===== config.mk =====
export PLATFORM = ihp-sg13g2
export DESIGN_NAME = dmem_arbiter
export DESIGN_NICKNAME = d
export VERILOG_FILES = /design/src/rtl/dmem_arbiter.sv
export SDC_FILE = /design/constraint.sdc
export NUM_CORES = 1
export LEC_CHECK = 0
export BUFFER_PORTS_ARGS = -buffer_cell sg13g2_buf_2
export CORE_MARGIN = 24
export CORE_UTILIZATION = 31
export CTS_CLUSTER_DIAMETER = 200
export CTS_CLUSTER_SIZE = 8
export DETAILED_ROUTE_END_ITERATION = 8
export GPL_ROUTABILITY_DRIVEN = 0
export PLACE_DENSITY = 0.52
export SLEW_MARGIN = 25
export SYNTH_ARGS = -nofsm -noshare
export SYNTH_HDL_FRONTEND = slang
export SYNTH_SLANG_ARGS = --single-unit

===== constraint.sdc =====
create_clock -name clk -period 1.5 [get_ports clk]
set_clock_uncertainty 0.1 [all_clocks]
set_input_delay 0.075 -clock clk [delete_from_list [all_inputs] [get_ports clk]]
set_output_delay 0.075 -clock clk [all_outputs]
set_load 0.02 [all_outputs]

===== src/rtl/dmem_arbiter.sv =====
// Two-port arbiter sharing a single-port data memory between the CPU and the loader.
// A registered FSM grants one requester at a time and sequences the access and read latency.
module dmem_arbiter #(
  parameter int AW     = 32,
  parameter int DW     = 32,
  parameter int RD_LAT = 1
) (
  input  logic          clk,
  input  logic          rst,
  input  logic          cpu_req,
  input  logic          cpu_we,
  input  logic [AW-1:0] cpu_addr,
  input  logic [DW-1:0] cpu_wdata,
  output logic [DW-1:0] cpu_rdata,
  output logic          cpu_ack,
  output logic          cpu_stall,
  input  logic          ldr_req,
  input  logic          ldr_we,
  input  logic [AW-1:0] ldr_addr,
  input  logic [DW-1:0] ldr_wdata,
  output logic [DW-1:0] ldr_rdata,
  output logic          ldr_ack,
  output logic          mem_en,
  output logic          mem_we,
  output logic [AW-1:0] mem_addr,
  output logic [DW-1:0] mem_wdata,
  input  logic [DW-1:0] mem_rdata
);

  typedef enum logic [1:0] {IDLE, ACCESS, WAIT, ACK} state_e;

  localparam logic OWN_CPU = 1'b0;
  localparam logic OWN_LDR = 1'b1;

  state_e        state_q, state_d;
  logic          owner_q, owner_d;
  logic          we_q, we_d;
  logic [AW-1:0] addr_q, addr_d;
  logic [DW-1:0] wdata_q, wdata_d;
  logic          last_grant_q, last_grant_d;
  logic [1:0]    cnt_q, cnt_d;
  logic [DW-1:0] cpu_rdata_q, cpu_rdata_d;
  logic [DW-1:0] ldr_rdata_q, ldr_rdata_d;
  logic          grant_ldr;

  always_comb begin
    // NOTE: every signal written here gets a default first, so no path leaves one unassigned and no latch is inferred.
    state_d      = state_q;
    owner_d      = owner_q;
    we_d         = we_q;
    addr_d       = addr_q;
    wdata_d      = wdata_q;
    last_grant_d = last_grant_q;
    cnt_d        = cnt_q;
    cpu_rdata_d  = cpu_rdata_q;
    ldr_rdata_d  = ldr_rdata_q;
    grant_ldr    = 1'b0;

    unique case (state_q)
      IDLE: begin
        if (cpu_req || ldr_req) begin
          // On a tie the loader wins only when the CPU had the previous grant.
          grant_ldr = ldr_req && (!cpu_req || (last_grant_q == OWN_CPU));
          owner_d   = grant_ldr;
          we_d      = grant_ldr ? ldr_we    : cpu_we;
          addr_d    = grant_ldr ? ldr_addr  : cpu_addr;
          wdata_d   = grant_ldr ? ldr_wdata : cpu_wdata;
          state_d   = ACCESS;
        end
      end
      ACCESS: begin
        if (we_q) begin
          state_d = ACK;
        end else begin
          cnt_d   = 2'(RD_LAT);
          state_d = WAIT;
        end
      end
      WAIT: begin
        if (cnt_q == 2'd1) begin
          if (owner_q == OWN_LDR) ldr_rdata_d = mem_rdata;
          else                    cpu_rdata_d = mem_rdata;
          cnt_d   = 2'd0;
          state_d = ACK;
        end else begin
          cnt_d = cnt_q - 2'd1;
        end
      end
      ACK: begin
        last_grant_d = owner_q;
        state_d      = IDLE;
      end
      default: state_d = IDLE;
    endcase
  end

  always_ff @(posedge clk) begin
    // NOTE: state registers use non-blocking assignments so every flop samples pre-edge values.
    if (rst) begin
      state_q      <= IDLE;
      owner_q      <= OWN_CPU;
      we_q         <= 1'b0;
      addr_q       <= '0;
      wdata_q      <= '0;
      last_grant_q <= OWN_LDR;
      cnt_q        <= 2'd0;
      cpu_rdata_q  <= '0;
      ldr_rdata_q  <= '0;
    end else begin
      state_q      <= state_d;
      owner_q      <= owner_d;
      we_q         <= we_d;
      addr_q       <= addr_d;
      wdata_q      <= wdata_d;
      last_grant_q <= last_grant_d;
      cnt_q        <= cnt_d;
      cpu_rdata_q  <= cpu_rdata_d;
      ldr_rdata_q  <= ldr_rdata_d;
    end
  end

  // Strobes decode from state and are suppressed while reset is held.
  assign mem_en    = (state_q == ACCESS) && !rst;
  assign mem_we    = mem_en && we_q;
  assign mem_addr  = addr_q;
  assign mem_wdata = wdata_q;
  assign cpu_ack   = (state_q == ACK) && (owner_q == OWN_CPU) && !rst;
  assign ldr_ack   = (state_q == ACK) && (owner_q == OWN_LDR) && !rst;
  assign cpu_stall = cpu_req && !cpu_ack;
  assign cpu_rdata = cpu_rdata_q;
  assign ldr_rdata = ldr_rdata_q;

endmodule


==> impl_results.md, run 1 <==
- Crit-path leading delay family: buffers and inverters
- Failing checks: fanout limit
- Fillcell total: 2437
- First DRT Iteration DRCs: around 490
- Worst setup SP type: input port
- Fin crit share: slightly above 90%
- Clk root buf: buf_8
- Peak supply drop: about 0.0073 V
- Pwr dens: 583.1 nW/um^2
- Placeable Area: between 40000 and 50000 um^2
- Reg-to-reg slack, setup: about 140 ps
- Outcome: finished with violations
- Primary FF master, synth: dfrbpq_1
- Synth top cells by count: dfrbpq_1 (135), a221oi_1 (130), nor2b_1 (97)
- CP dominant cell by count: buf_2
- CTS buffer count: between 40 and 50
- Remaining DRCs: 0
- Final Hold Fails: 0
- Largest cells by area after synthesis: dfrbpq_1 (49%), a221oi_1 (14%), mux2_1 (8.7%)
- Area fraction in and, or, nand and nor cells after synthesis: about an eighth
- GRT Total Usage: around 8.6%
- Crit Path Class: in2out
- Max-fanout violation count: 1
- Post-synthesis compound-gate area fraction: between 15 and 20%
- Most common cell in the netlist: dfrbpq_1
- Main combinational cell family by area after synthesis: compound AO/OA/AOI/OAI gates
- Largest net degree at the start of global routing: 17
- #FFs+latches synth: ~140
- Metal3 Wirelength: between 20000 and 25000 um
- Share of cells above drive strength 1: between 20% and 30%
- Number of max-cap violations: 0
- Tapcell count: 0
- Via/cell ratio: 5.333
- Post-synthesis cell count: roughly 750
- Sw Share: between 20% and 30%
- TNS Setup: 0 ps
- Pwr Total: about 13 mW
- Die extent in y: approximately 260 um
- Leakage power: around 1500 nW
- Slew Limit Fails: 0
- Seq/Total Area, Yosys: 49.43%
- DP Wirelength: about 33000 um
- DRT Pass-1 Iters: 4
- Sequential share of power: approximately 45%
- # rows: 54
- Avg WL per Cell: 29.53 um
- Clock latency on the worst-skew pair: ~370 ps
- Ant diodes: 0
- RSZ-0062 raised after global routing: no
- Total die area: ~65000 um^2
- Worst-Margin Slew: 274.0 ps
- XOR/XNOR Fraction of Synth Area: less than 1%
- Sink Count: ~140
- Crit path buf inv count: 6
- GR Overflow Total: 0
- Finish-stage setup viols: 0
- Post-Layout Cell Count: about 1500
- Uppermost layer routed: Metal5
- Post-CTS Setup Inserts: 0
- First-pass GRT wire length: around 63000 um
- Mux cell area share after synthesis: between 8 and 9%
- Placed cell count: 1241
- YS warnings: 1
- IO Port Bufs: ~300
- Critical path's slowest cell: dlygate4sd3_1
- Clock Tree Buf Depth: 3
- Layout Nets: approximately 1600
- WP data required: approximately 1300 ps
- Via Count: between 7000 and 8000
- WL final: 43140 um
- Die W: between 200 and 300 um
- CTS tree: done
- Maximum fanout along the worst path: 8
- Top Ports: approximately 300
- Cell taking the most area after synthesis: dfrbpq_1
- DRT Metal2 WL: ~22000 um
- Clock slew at reported path FFs: about 20 ps
- Slowest stage delay, CP: 380 ps
- Net Sw Power: 2.823 mW
- Internal power component: between 9 and 10 mW
- Comb power frac: 19.2%
- Minimum clock period: approximately 1400 ps
- Crit path DAT: ~1200 ps
- Layout area overhead: 61.17%
- Worst Setup End Kind: output port
- Synth cell types: 30
- H-tree depth: 5
- Rel. slew slack: around nine tenths
- Part of the power in the clock network: a little over a third
- Post-Syn Area per Cell: approximately 18 um^2
- Achievable Freq: 724.6 MHz
- Initial antenna violation count: 0
- Count of antenna-violating nets left after detailed routing: 0
- Vias in the first global route: roughly 8500
- Metal4 Wirelength: 889 um
- Syn Std Cell Area: 13380 um^2
- Critical-path cell list: dlygate4sd3_1 -> buf_2 -> inv_1 -> buf_1 -> buf_2 -> nor2_1 -> buf_2
- Starting Density: approximately a third
- Hold WC Path Type: in2reg
- Synth top area share: between 40% and 50%
## kinds of logic after synthesis
group	Yosys count
other cells	1
xor+xnor	1
flops	135
simple gates	188
buf+inv	158
compound gates	205
mux	64
## per-stage QoR
stage | setup WS [ps] | utilization [%] | instance area (um^2) | hold slack, ps
final | 120.0 | 50.95 | 21560 | 58.65
after floorplan | 382.8 | - | 14350 | 93.45
after global routing | 6.172 | 50.95 | 21560 | 90.96
after detailed placement | 40.25 | 40.96 | 17330 | 166.2
after global placement | 166.0 | 40.92 | 17320 | 163.3
after CTS | 44.66 | 50.93 | 21560 | 54.65
## power groups by stage
stage                     clock [mW]  sequential (mW)  combinational (mW)
after global placement             0             5.66                2.12
final                           4.53             5.63                2.41
after CTS                       4.60             5.63                2.41
after floorplan                    0             5.86                1.11
after detailed placement           0             5.67                2.13
after global routing            4.79             5.67                2.64
## worst reg2reg max path, delay by kind of cell, from the launching register on
kind | cells | stage delay [ps]
buffers and inverters | 3 | 480
and+or+nand+nor | 1 | 160
AOI/OAI and AO/OA | 2 | 240
DFF | 1 | 250
## layout by cell type (no fill, tap or decap), drive strengths merged, types with 7 or more instances in the layout
master       instances
nor2                 7
a221oi             130
dlygate4sd3        164
and2                67
tiehi              135
mux2                64
dfrbpq             135
buf                492
nor2b               98
inv                 77
o21ai               68
## state kept, by name, indices dropped and copies added (netlist names)
register      cells
cnt_q             2
mem_wdata        32
ldr_rdata        32
owner_q           1
state_q           2
we_q              1
last_grant_q      1
mem_addr         32
cpu_rdata        32
## timing repair
item | in CTS | in global routing
hold buffers | 164 | 0
hold endpoints to repair | 131 | 0
endpoints found under the setup margin | 0 | 23
resized for setup | 0 | 2
## worst paths after layout
check               startpoint            end  depth (start not counted)
setup / recovery       cpu_req      cpu_stall                          7
hold / removal         ldr_req  mem_wdata[12]                          4
setup reg to reg    state_q[1]   mem_addr[24]                          6
hold reg to reg   mem_wdata[3]   mem_wdata[3]                          2
## routing by layer
metal,global-route usage [%],vias up
Metal4,0.1329,3
Metal2,20.57,3571
Metal5,0,-
Metal1,-,4083
Metal3,14.39,134
## cell type report
type / instances / area [um^2] / area share (%)
clock inverters: 7 / 38.10 / 0.1767
clock buffers: 49 / 1504 / 6.975
flip-flops and latches: 135 / 6613 / 30.67
multi-input cells: 458 / 5474 / 25.38
inverters: 70 / 382.8 / 1.775
tie cells: 135 / 979.8 / 4.544
repair buffers: 607 / 6572 / 30.48
(Power assumes the default switching activity.)
==> run 2: changes to the inputs <==
--- a/config.mk
+++ b/config.mk
@@ -13,7 +13,8 @@
 export DETAILED_ROUTE_END_ITERATION = 8
 export GPL_ROUTABILITY_DRIVEN = 0
 export PLACE_DENSITY = 0.52
-export SLEW_MARGIN = 25
+export RECOVER_POWER = 50
+export SLEW_MARGIN = 20
 export SYNTH_ARGS = -nofsm -noshare
 export SYNTH_HDL_FRONTEND = slang
 export SYNTH_SLANG_ARGS = --single-unit
==> impl_results.md, run 2 (synthesis results as in run 1) <==
- Worst Setup End Kind: flop (was output port)
- Slew Limit Fails: 0 (unchanged)
- Crit path depth: 6 (was 7)
- Critical path's slowest cell: dfrbpq_1 (was dlygate4sd3_1)
- Maximum fanout along the worst path: 8 (unchanged)
- First-pass GRT wire length: 63340 um (unchanged)
- Top Ports: 299 (unchanged)
- Largest net degree at the start of global routing: 17 (unchanged)
- Metal4 Wirelength: 987 um (was 889 um)
- Post-CTS Setup Inserts: 0 (unchanged)
- Crit path buf inv count: 3 (was 6)
- WL final: 43000 um (was 43140 um)
- Tapcell count: 0 (unchanged)
- Via/cell ratio: 5.347 (was 5.333)
- Number of max-cap violations: 0 (unchanged)
- Layout area overhead: 59.43% (was 61.17%)
- Most frequent cells in the layout: buf_1 (242), buf_2 (193), dlygate4sd3_1 (164), dfrbpq_1 (135), tiehi (135) (was buf_2 (322), dlygate4sd3_1 (164), dfrbpq_1 (135), tiehi (135), a221oi_1 (130))
- Leakage power: 1462 nW (was 1467 nW)
- Starting Density: 31.61% (unchanged)
- Remaining DRCs: 0 (unchanged)
- Metal3 Wirelength: 20090 um (was 20140 um)
- Fin Hold WS: 64.61 ps (was 58.65 ps)
- Clock Tree Buf Depth: 3 (unchanged)
- CTS buffer count: 49 (unchanged)
- Worst-Margin Slew: 290.1 ps (was 274.0 ps)
- Outcome: finished with violations (unchanged)
- Hold WC Path Type: in2reg (unchanged)
- RSZ-0062 raised after global routing: no (unchanged)
- Total die area: 65410 um^2 (unchanged)
- H-tree depth: 5 (unchanged)
- DRT Metal2 WL: 21930 um (was 22100 um)
- Finished Cell Area: 21330 um^2 (was 21560 um^2)
- Hold-critical path depth: 4 (unchanged)
- Clock latency on the worst-skew pair: 370 ps (about the same)
- Placeable Area: 42330 um^2 (unchanged)
- GR Overflow Total: 0 (unchanged)
- TNS Setup: 0 ps (unchanged)
- Slowest stage delay, CP: 250 ps (was 380 ps)
- Achievable Freq: 721.6 MHz (was 724.6 MHz)
- Fillcell total: 2498 (was 2437)
- Max-fanout violation count: 1 (unchanged)
- DP Wirelength: 33200 um (unchanged)
- Count of antenna-violating nets left after detailed routing: 0 (unchanged)
- Die W: 255.8 um (unchanged)
- Initial antenna violation count: 0 (unchanged)
- WP data required: 1630 ps (was 1320 ps)
- Clk root buf: buf_8 (unchanged)
- Pwr Total: 12.48 mW (was 12.57 mW)
- CTS tree: done (unchanged)
- Peak supply drop: 0.01017 V (was 0.007305 V)
- First DRT Iteration DRCs: 496 (was 486)
- Fin crit share: 92.39% (was 92.00%)
- Share of cells above drive strength 1: 17.39% (was 26.21%)
- Worst setup SP type: flop (was input port)
- Ant diodes: 0 (unchanged)
- Crit path DAT: 1520 ps (was 1210 ps)
- Via Count: 7812 (was 7791)
- Crit Path Class: reg2reg (was in2out)
- Critical-path cell list: or2_1 -> buf_1 -> buf_1 -> buf_1 -> a221oi_1 -> a221oi_1 (was dlygate4sd3_1 -> buf_2 -> inv_1 -> buf_1 -> buf_2 -> nor2_1 -> buf_2)
- Minimum clock period: 1386 ps (was 1380 ps)
- IO Port Bufs: 298 (unchanged)
- Die extent in y: 255.8 um (unchanged)
- Finish-stage setup viols: 0 (unchanged)
- GRT Total Usage: 8.619% (unchanged)
- Failing checks: fanout limit (unchanged)
- Crit-path leading delay family: buffers and inverters (unchanged)
- Vias in the first global route: 8497 (unchanged)
- Layout Nets: 1622 (unchanged)
- Post-DP Area: 17330 um^2 (unchanged)
- Avg WL per Cell: 29.43 um (was 29.53 um)
- CP dominant cell by count: buf_1 (was buf_2)
- Sink Count: 135 (unchanged)
- Util after Layout: 50.39% (was 50.95%)
- Final Hold Fails: 0 (unchanged)
- # rows: 54 (unchanged)
- Most common cell after layout, fill and taps aside: buf_1 (was buf_2)
- DRT Pass-1 Iters: 7 (was 4)
- Rel. slew slack: 88.43% (was 89.07%)
- Pwr dens: 585.0 nW/um^2 (was 583.1 nW/um^2)
- R2R cell count: 6 (unchanged)
- Clock slew at reported path FFs: 30 ps (was 20 ps)
## run 2: cell types whose count changed in the layout (fill, tap and decap cells not counted)
cell / previous run / this run
buf_1: 113 / 242
buf_2: 322 / 193
## run 2: metal layers
metal   vias up  part of all wire (%)  track usage (%)
Metal3      135                    47            14.39
Metal4        0                   2.3           0.1329
Metal2     3599                    51            20.57
Metal5        -                     0                0
Metal1     4078                     -                -
## run 2: final cells by class
cell class              instances  area (um^2)  area share (%)
multi-input cells             458         5474           25.66
repair buffers                607         6338           29.71
flip-flops and latches        135         6613           31.01
clock buffers                  49         1504           7.052
tie cells                     135        979.8           4.593
clock inverters                 7        38.10          0.1786
inverters                      70        382.8           1.795
## run 2: worst min-delay path, stage by stage
cell	delay, ps
buf_2	120
and2_1	100
a221oi_1	110
a221oi_1	80
## run 2: path summary, 6_finish.rpt
| kind | start | endpoint | slack (ps) |
|---|---|---|---|
| min | ldr_req | mem_wdata[12] | 60 |
| min reg2reg | mem_wdata[3] | mem_wdata[3] | 200 |
| max reg2reg | state_q[1] | mem_addr[24] | 110 |
| max | state_q[1] | mem_addr[24] | 110 |
## run 2: timing repair
item	4_1_cts	5_1_grt
resized for setup	0	2
hold buffers	164	0
endpoints found under the hold margin	131	0
setup endpoints to repair	0	23
## run 2: report_power, final
| part | internal (mW) | total (mW) | switching, mW |
|---|---|---|---|
| Sequential | 5.47 | 5.62 | 0.151 |
| Clock | 3.17 | 4.53 | 1.36 |
| Combinational | 1.02 | 2.33 | 1.30 |
## run 2: stage by stage
stage,instances,worst slack [ps]
2_1_floorplan,886,382.8
3_3_place_gp,1239,166.0
3_5_place_dp,1241,40.25
4_1_cts,1461,44.66
5_1_grt,1461,6.172
6_report,1461,114.2
==> run 3: changes to the inputs <==
--- a/config.mk
+++ b/config.mk
@@ -5,6 +5,7 @@
 export SDC_FILE = /design/constraint.sdc
 export NUM_CORES = 1
 export LEC_CHECK = 0
+export ABC_AREA = 1
 export BUFFER_PORTS_ARGS = -buffer_cell sg13g2_buf_2
 export CORE_MARGIN = 24
 export CORE_UTILIZATION = 31
==> impl_results.md, run 3 <==
- Outcome: finished with violations (unchanged)
- Failing checks: fanout limit (unchanged)
- First DRT Iteration DRCs: 453 (was 496)
- Largest cells by area after synthesis: dfrbpq_1 (49%), nor2b_1 (9.0%), nor2_1 (7.4%) (was dfrbpq_1 (49%), a221oi_1 (14%), mux2_1 (8.7%))
- R2R cell count: 8 (was 6)
- Reg-to-reg slack, setup: 120 ps (was 110 ps)
- Primary FF master, synth: dfrbpq_1 (unchanged)
- Most frequent cells in the layout: buf_1 (231), buf_2 (192), dlygate4sd3_1 (165), nor2_1 (137) (was buf_1 (242), buf_2 (193), dlygate4sd3_1 (164), dfrbpq_1 (135), tiehi (135))
- Peak supply drop: 0.01528 V (was 0.01017 V)
- Count of antenna-violating nets left after detailed routing: 0 (unchanged)
- Rel. slew slack: 90.45% (was 88.43%)
- Most common cell in the netlist: nor2_1 (was dfrbpq_1)
- GR Overflow Total: 0 (unchanged)
- Worst Setup End Kind: flop (unchanged)
- Top Ports: 299 (unchanged)
- Via/cell ratio: 5.053 (was 5.347)
- Cell taking the most area after synthesis: dfrbpq_1 (unchanged)
- Fin crit share: 91.69% (was 92.39%)
- Clock latency on the worst-skew pair: 370 ps (about the same)
- TNS Setup: 0 ps (unchanged)
- H-tree depth: 5 (unchanged)
- Clk root buf: buf_8 (unchanged)
- Clock Tree Buf Depth: 3 (unchanged)
- DRT Pass-1 Iters: 6 (was 7)
- Post-synthesis cell count: 872 (was 752)
- Finish-stage setup viols: 0 (unchanged)
- Die W: 255.6 um (was 255.8 um)
- Syn Std Cell Area: 13360 um^2 (was 13380 um^2)
- Clock slew at reported path FFs: 30 ps (about the same)
- Synth top cells by count: nor2_1 (137), dfrbpq_1 (135), nor2b_1 (132) (was dfrbpq_1 (135), a221oi_1 (130), nor2b_1 (97))
- WP data required: 1640 ps (was 1630 ps)
- Post-Syn Area per Cell: 15.33 um^2 (was 17.79 um^2)
- Post-CTS Setup Inserts: 0 (unchanged)
- Via Count: 7994 (was 7812)
- CTS buffer count: 49 (unchanged)
- Synth top area share: 49.48% (was 49.43%)
- Maximum fanout along the worst path: 8 (unchanged)
- #FFs+latches synth: 135 (unchanged)
- WL final: 41480 um (was 43000 um)
- Initial antenna violation count: 0 (unchanged)
- Hold-critical path depth: 2 (was 4)
- GRT Total Usage: 8.412% (was 8.619%)
- Slew Limit Fails: 0 (unchanged)
- Post-Layout Cell Count: 1582 (was 1461)
- Layout Nets: 1743 (was 1622)
- Avg WL per Cell: 26.22 um (was 29.43 um)
- Placeable Area: 42330 um^2 (unchanged)
- DP Wirelength: 31210 um (was 33200 um)
- Largest net degree at the start of global routing: 17 (unchanged)
- Worst setup SP type: flop (unchanged)
- Pwr dens: 618.0 nW/um^2 (was 585.0 nW/um^2)
- Minimum clock period: 1375 ps (was 1386 ps)
- Die extent in y: 255.6 um (was 255.8 um)
- FF-to-FF Start: owner_q (was state_q[1])
- Metal3 Wirelength: 20400 um (was 20090 um)
- First-pass GRT wire length: 61840 um (was 63340 um)
- Ant diodes: 0 (unchanged)
- Most common cell after layout, fill and taps aside: buf_1 (unchanged)
- Starting Density: 31.58% (was 31.61%)
- Total die area: 65350 um^2 (was 65410 um^2)
- Placed cell count: 1361 (was 1241)
- Leakage power: 1475 nW (was 1462 nW)
- RR Endpoint: cpu_rdata[19] (was mem_addr[24])
- Worst-Margin Slew: 239.4 ps (was 290.1 ps)
- Layout area overhead: 58.28% (was 59.43%)
- Hold WC Path Type: reg2reg (was in2reg)
- Max-fanout violation count: 1 (unchanged)
- Achievable Freq: 727.1 MHz (was 721.6 MHz)
- Fin Hold WS: 182.1 ps (was 64.61 ps)
- IO Port Bufs: 298 (unchanged)
- Synth cell types: 21 (was 30)
- Seq/Total Area, Yosys: 49.48% (was 49.43%)
- Metal4 Wirelength: 939 um (was 987 um)
- RSZ-0062 raised after global routing: no (unchanged)
- Remaining DRCs: 0 (unchanged)
- Number of max-cap violations: 0 (unchanged)
- YS warnings: 1 (unchanged)
- Share of cells above drive strength 1: 18.46% (was 17.39%)
- Hold Crit Start: cpu_rdata[29] (was ldr_req)
- Crit Path Class: reg2reg (unchanged)
- Sink Count: 135 (unchanged)
- CTS tree: done (unchanged)
- DRT Metal2 WL: 20140 um (was 21930 um)
- End point of the worst hold path: cpu_rdata[29] (was mem_wdata[12])
- Vias in the first global route: 8607 (was 8497)
- # rows: 54 (unchanged)
- Crit path DAT: 1520 ps (about the same)
- Final Hold Fails: 0 (unchanged)
- Tapcell count: 0 (unchanged)
## run 3: cell types whose count changed in the layout (fill, tap and decap cells not counted), moves of 35 or more
| cell | change |
|---|---|
| nand2_1 | +73 |
| nor2_1 | +130 |
| a21oi_1 | +63 |
| nor3_2 | +39 |
| nor2b_1 | +35 |
| mux2_1 | -64 |
| a221oi_1 | -130 |
| nand3_1 | +65 |
| and2_1 | -66 |
## run 3: worst max-delay path by stage
| stage | depth (start not counted) | endpoint | slack [ps] | from |
|---|---|---|---|---|
| after global routing | 8 | cpu_rdata[19] | 2 | owner_q |
| final | 8 | cpu_rdata[19] | 120 | owner_q |
| after CTS | 8 | cpu_rdata[15] | 40 | owner_q |
| after floorplan | 9 | mem_addr[10] | 500 | state_q[0] |
| after detailed placement | 8 | cpu_rdata[15] | 40 | owner_q |
| after global placement | 8 | cpu_rdata[30] | 200 | state_q[0] |
## run 3: report_power, final
part | internal, mW | total (mW) | switching [mW]
Clock | 3.17 | 4.50 | 1.33
Combinational | 1.14 | 2.76 | 1.62
Sequential | 5.61 | 5.81 | 0.202
## run 3: repair_timing
| item | in CTS | in global routing |
|---|---|---|
| endpoints found under the setup margin | 0 | 6 |
| endpoints found under the hold margin | 135 | 0 |
| hold buffers | 165 | 0 |
| gates resized for setup | 0 | 4 |
## run 3: metrics by stage
step / utilization [%] / cell area, um^2 / power [mW] / setup slack [ps]
finish: 49.98 / 21150 / 13.07 / 124.6
CTS: 50.49 / 21370 / 13.26 / 41.13
detailed placement: 40.48 / 17130 / 8.425 / 42.22
floorplan: - / 14340 / 7.517 / 496.3
global route: 49.98 / 21150 / 13.68 / 1.507
global placement: 40.45 / 17120 / 8.416 / 195.2
## run 3: logic make-up after synthesis
group           after synthesis  share of synthesized area (%)
compound gates              135                          9.177
xor+xnor                      2                         0.2172
simple gates                482                          32.00
flops                       135                          49.48
other cells                   1                        0.05430
buf+inv                     117                          9.069
## run 3: routing by layer
layer	vias to the layer above	global-route usage, %	share of wire (%)
Metal5	-	0	0
Metal1	4215	-	-
Metal3	134	14.86	49
Metal2	3645	19.01	49
Metal4	0	0.1528	2.3
## run 3: critical path: stages (launching register included)
cell	delay, ps
dfrbpq_1	230
inv_1	140
buf_2	180
buf_8	100
buf_1	140
buf_2	150
buf_1	80
a21oi_1	60
nor2_1	70
## run 3: area by class of cell
| class | count | area, um^2 |
|---|---|---|
| Clock buffer | 49 | 1504 |
| Clock inverter | 7 | 38.10 |
| Fill cell | 2499 | 21170 |
| Inverter | 43 | 239.5 |
| Multi-Input combinational cell | 619 | 5543 |
| Sequential cell | 135 | 6613 |
| Tie cell | 135 | 979.8 |
| Timing Repair Buffer | 594 | 6236 |
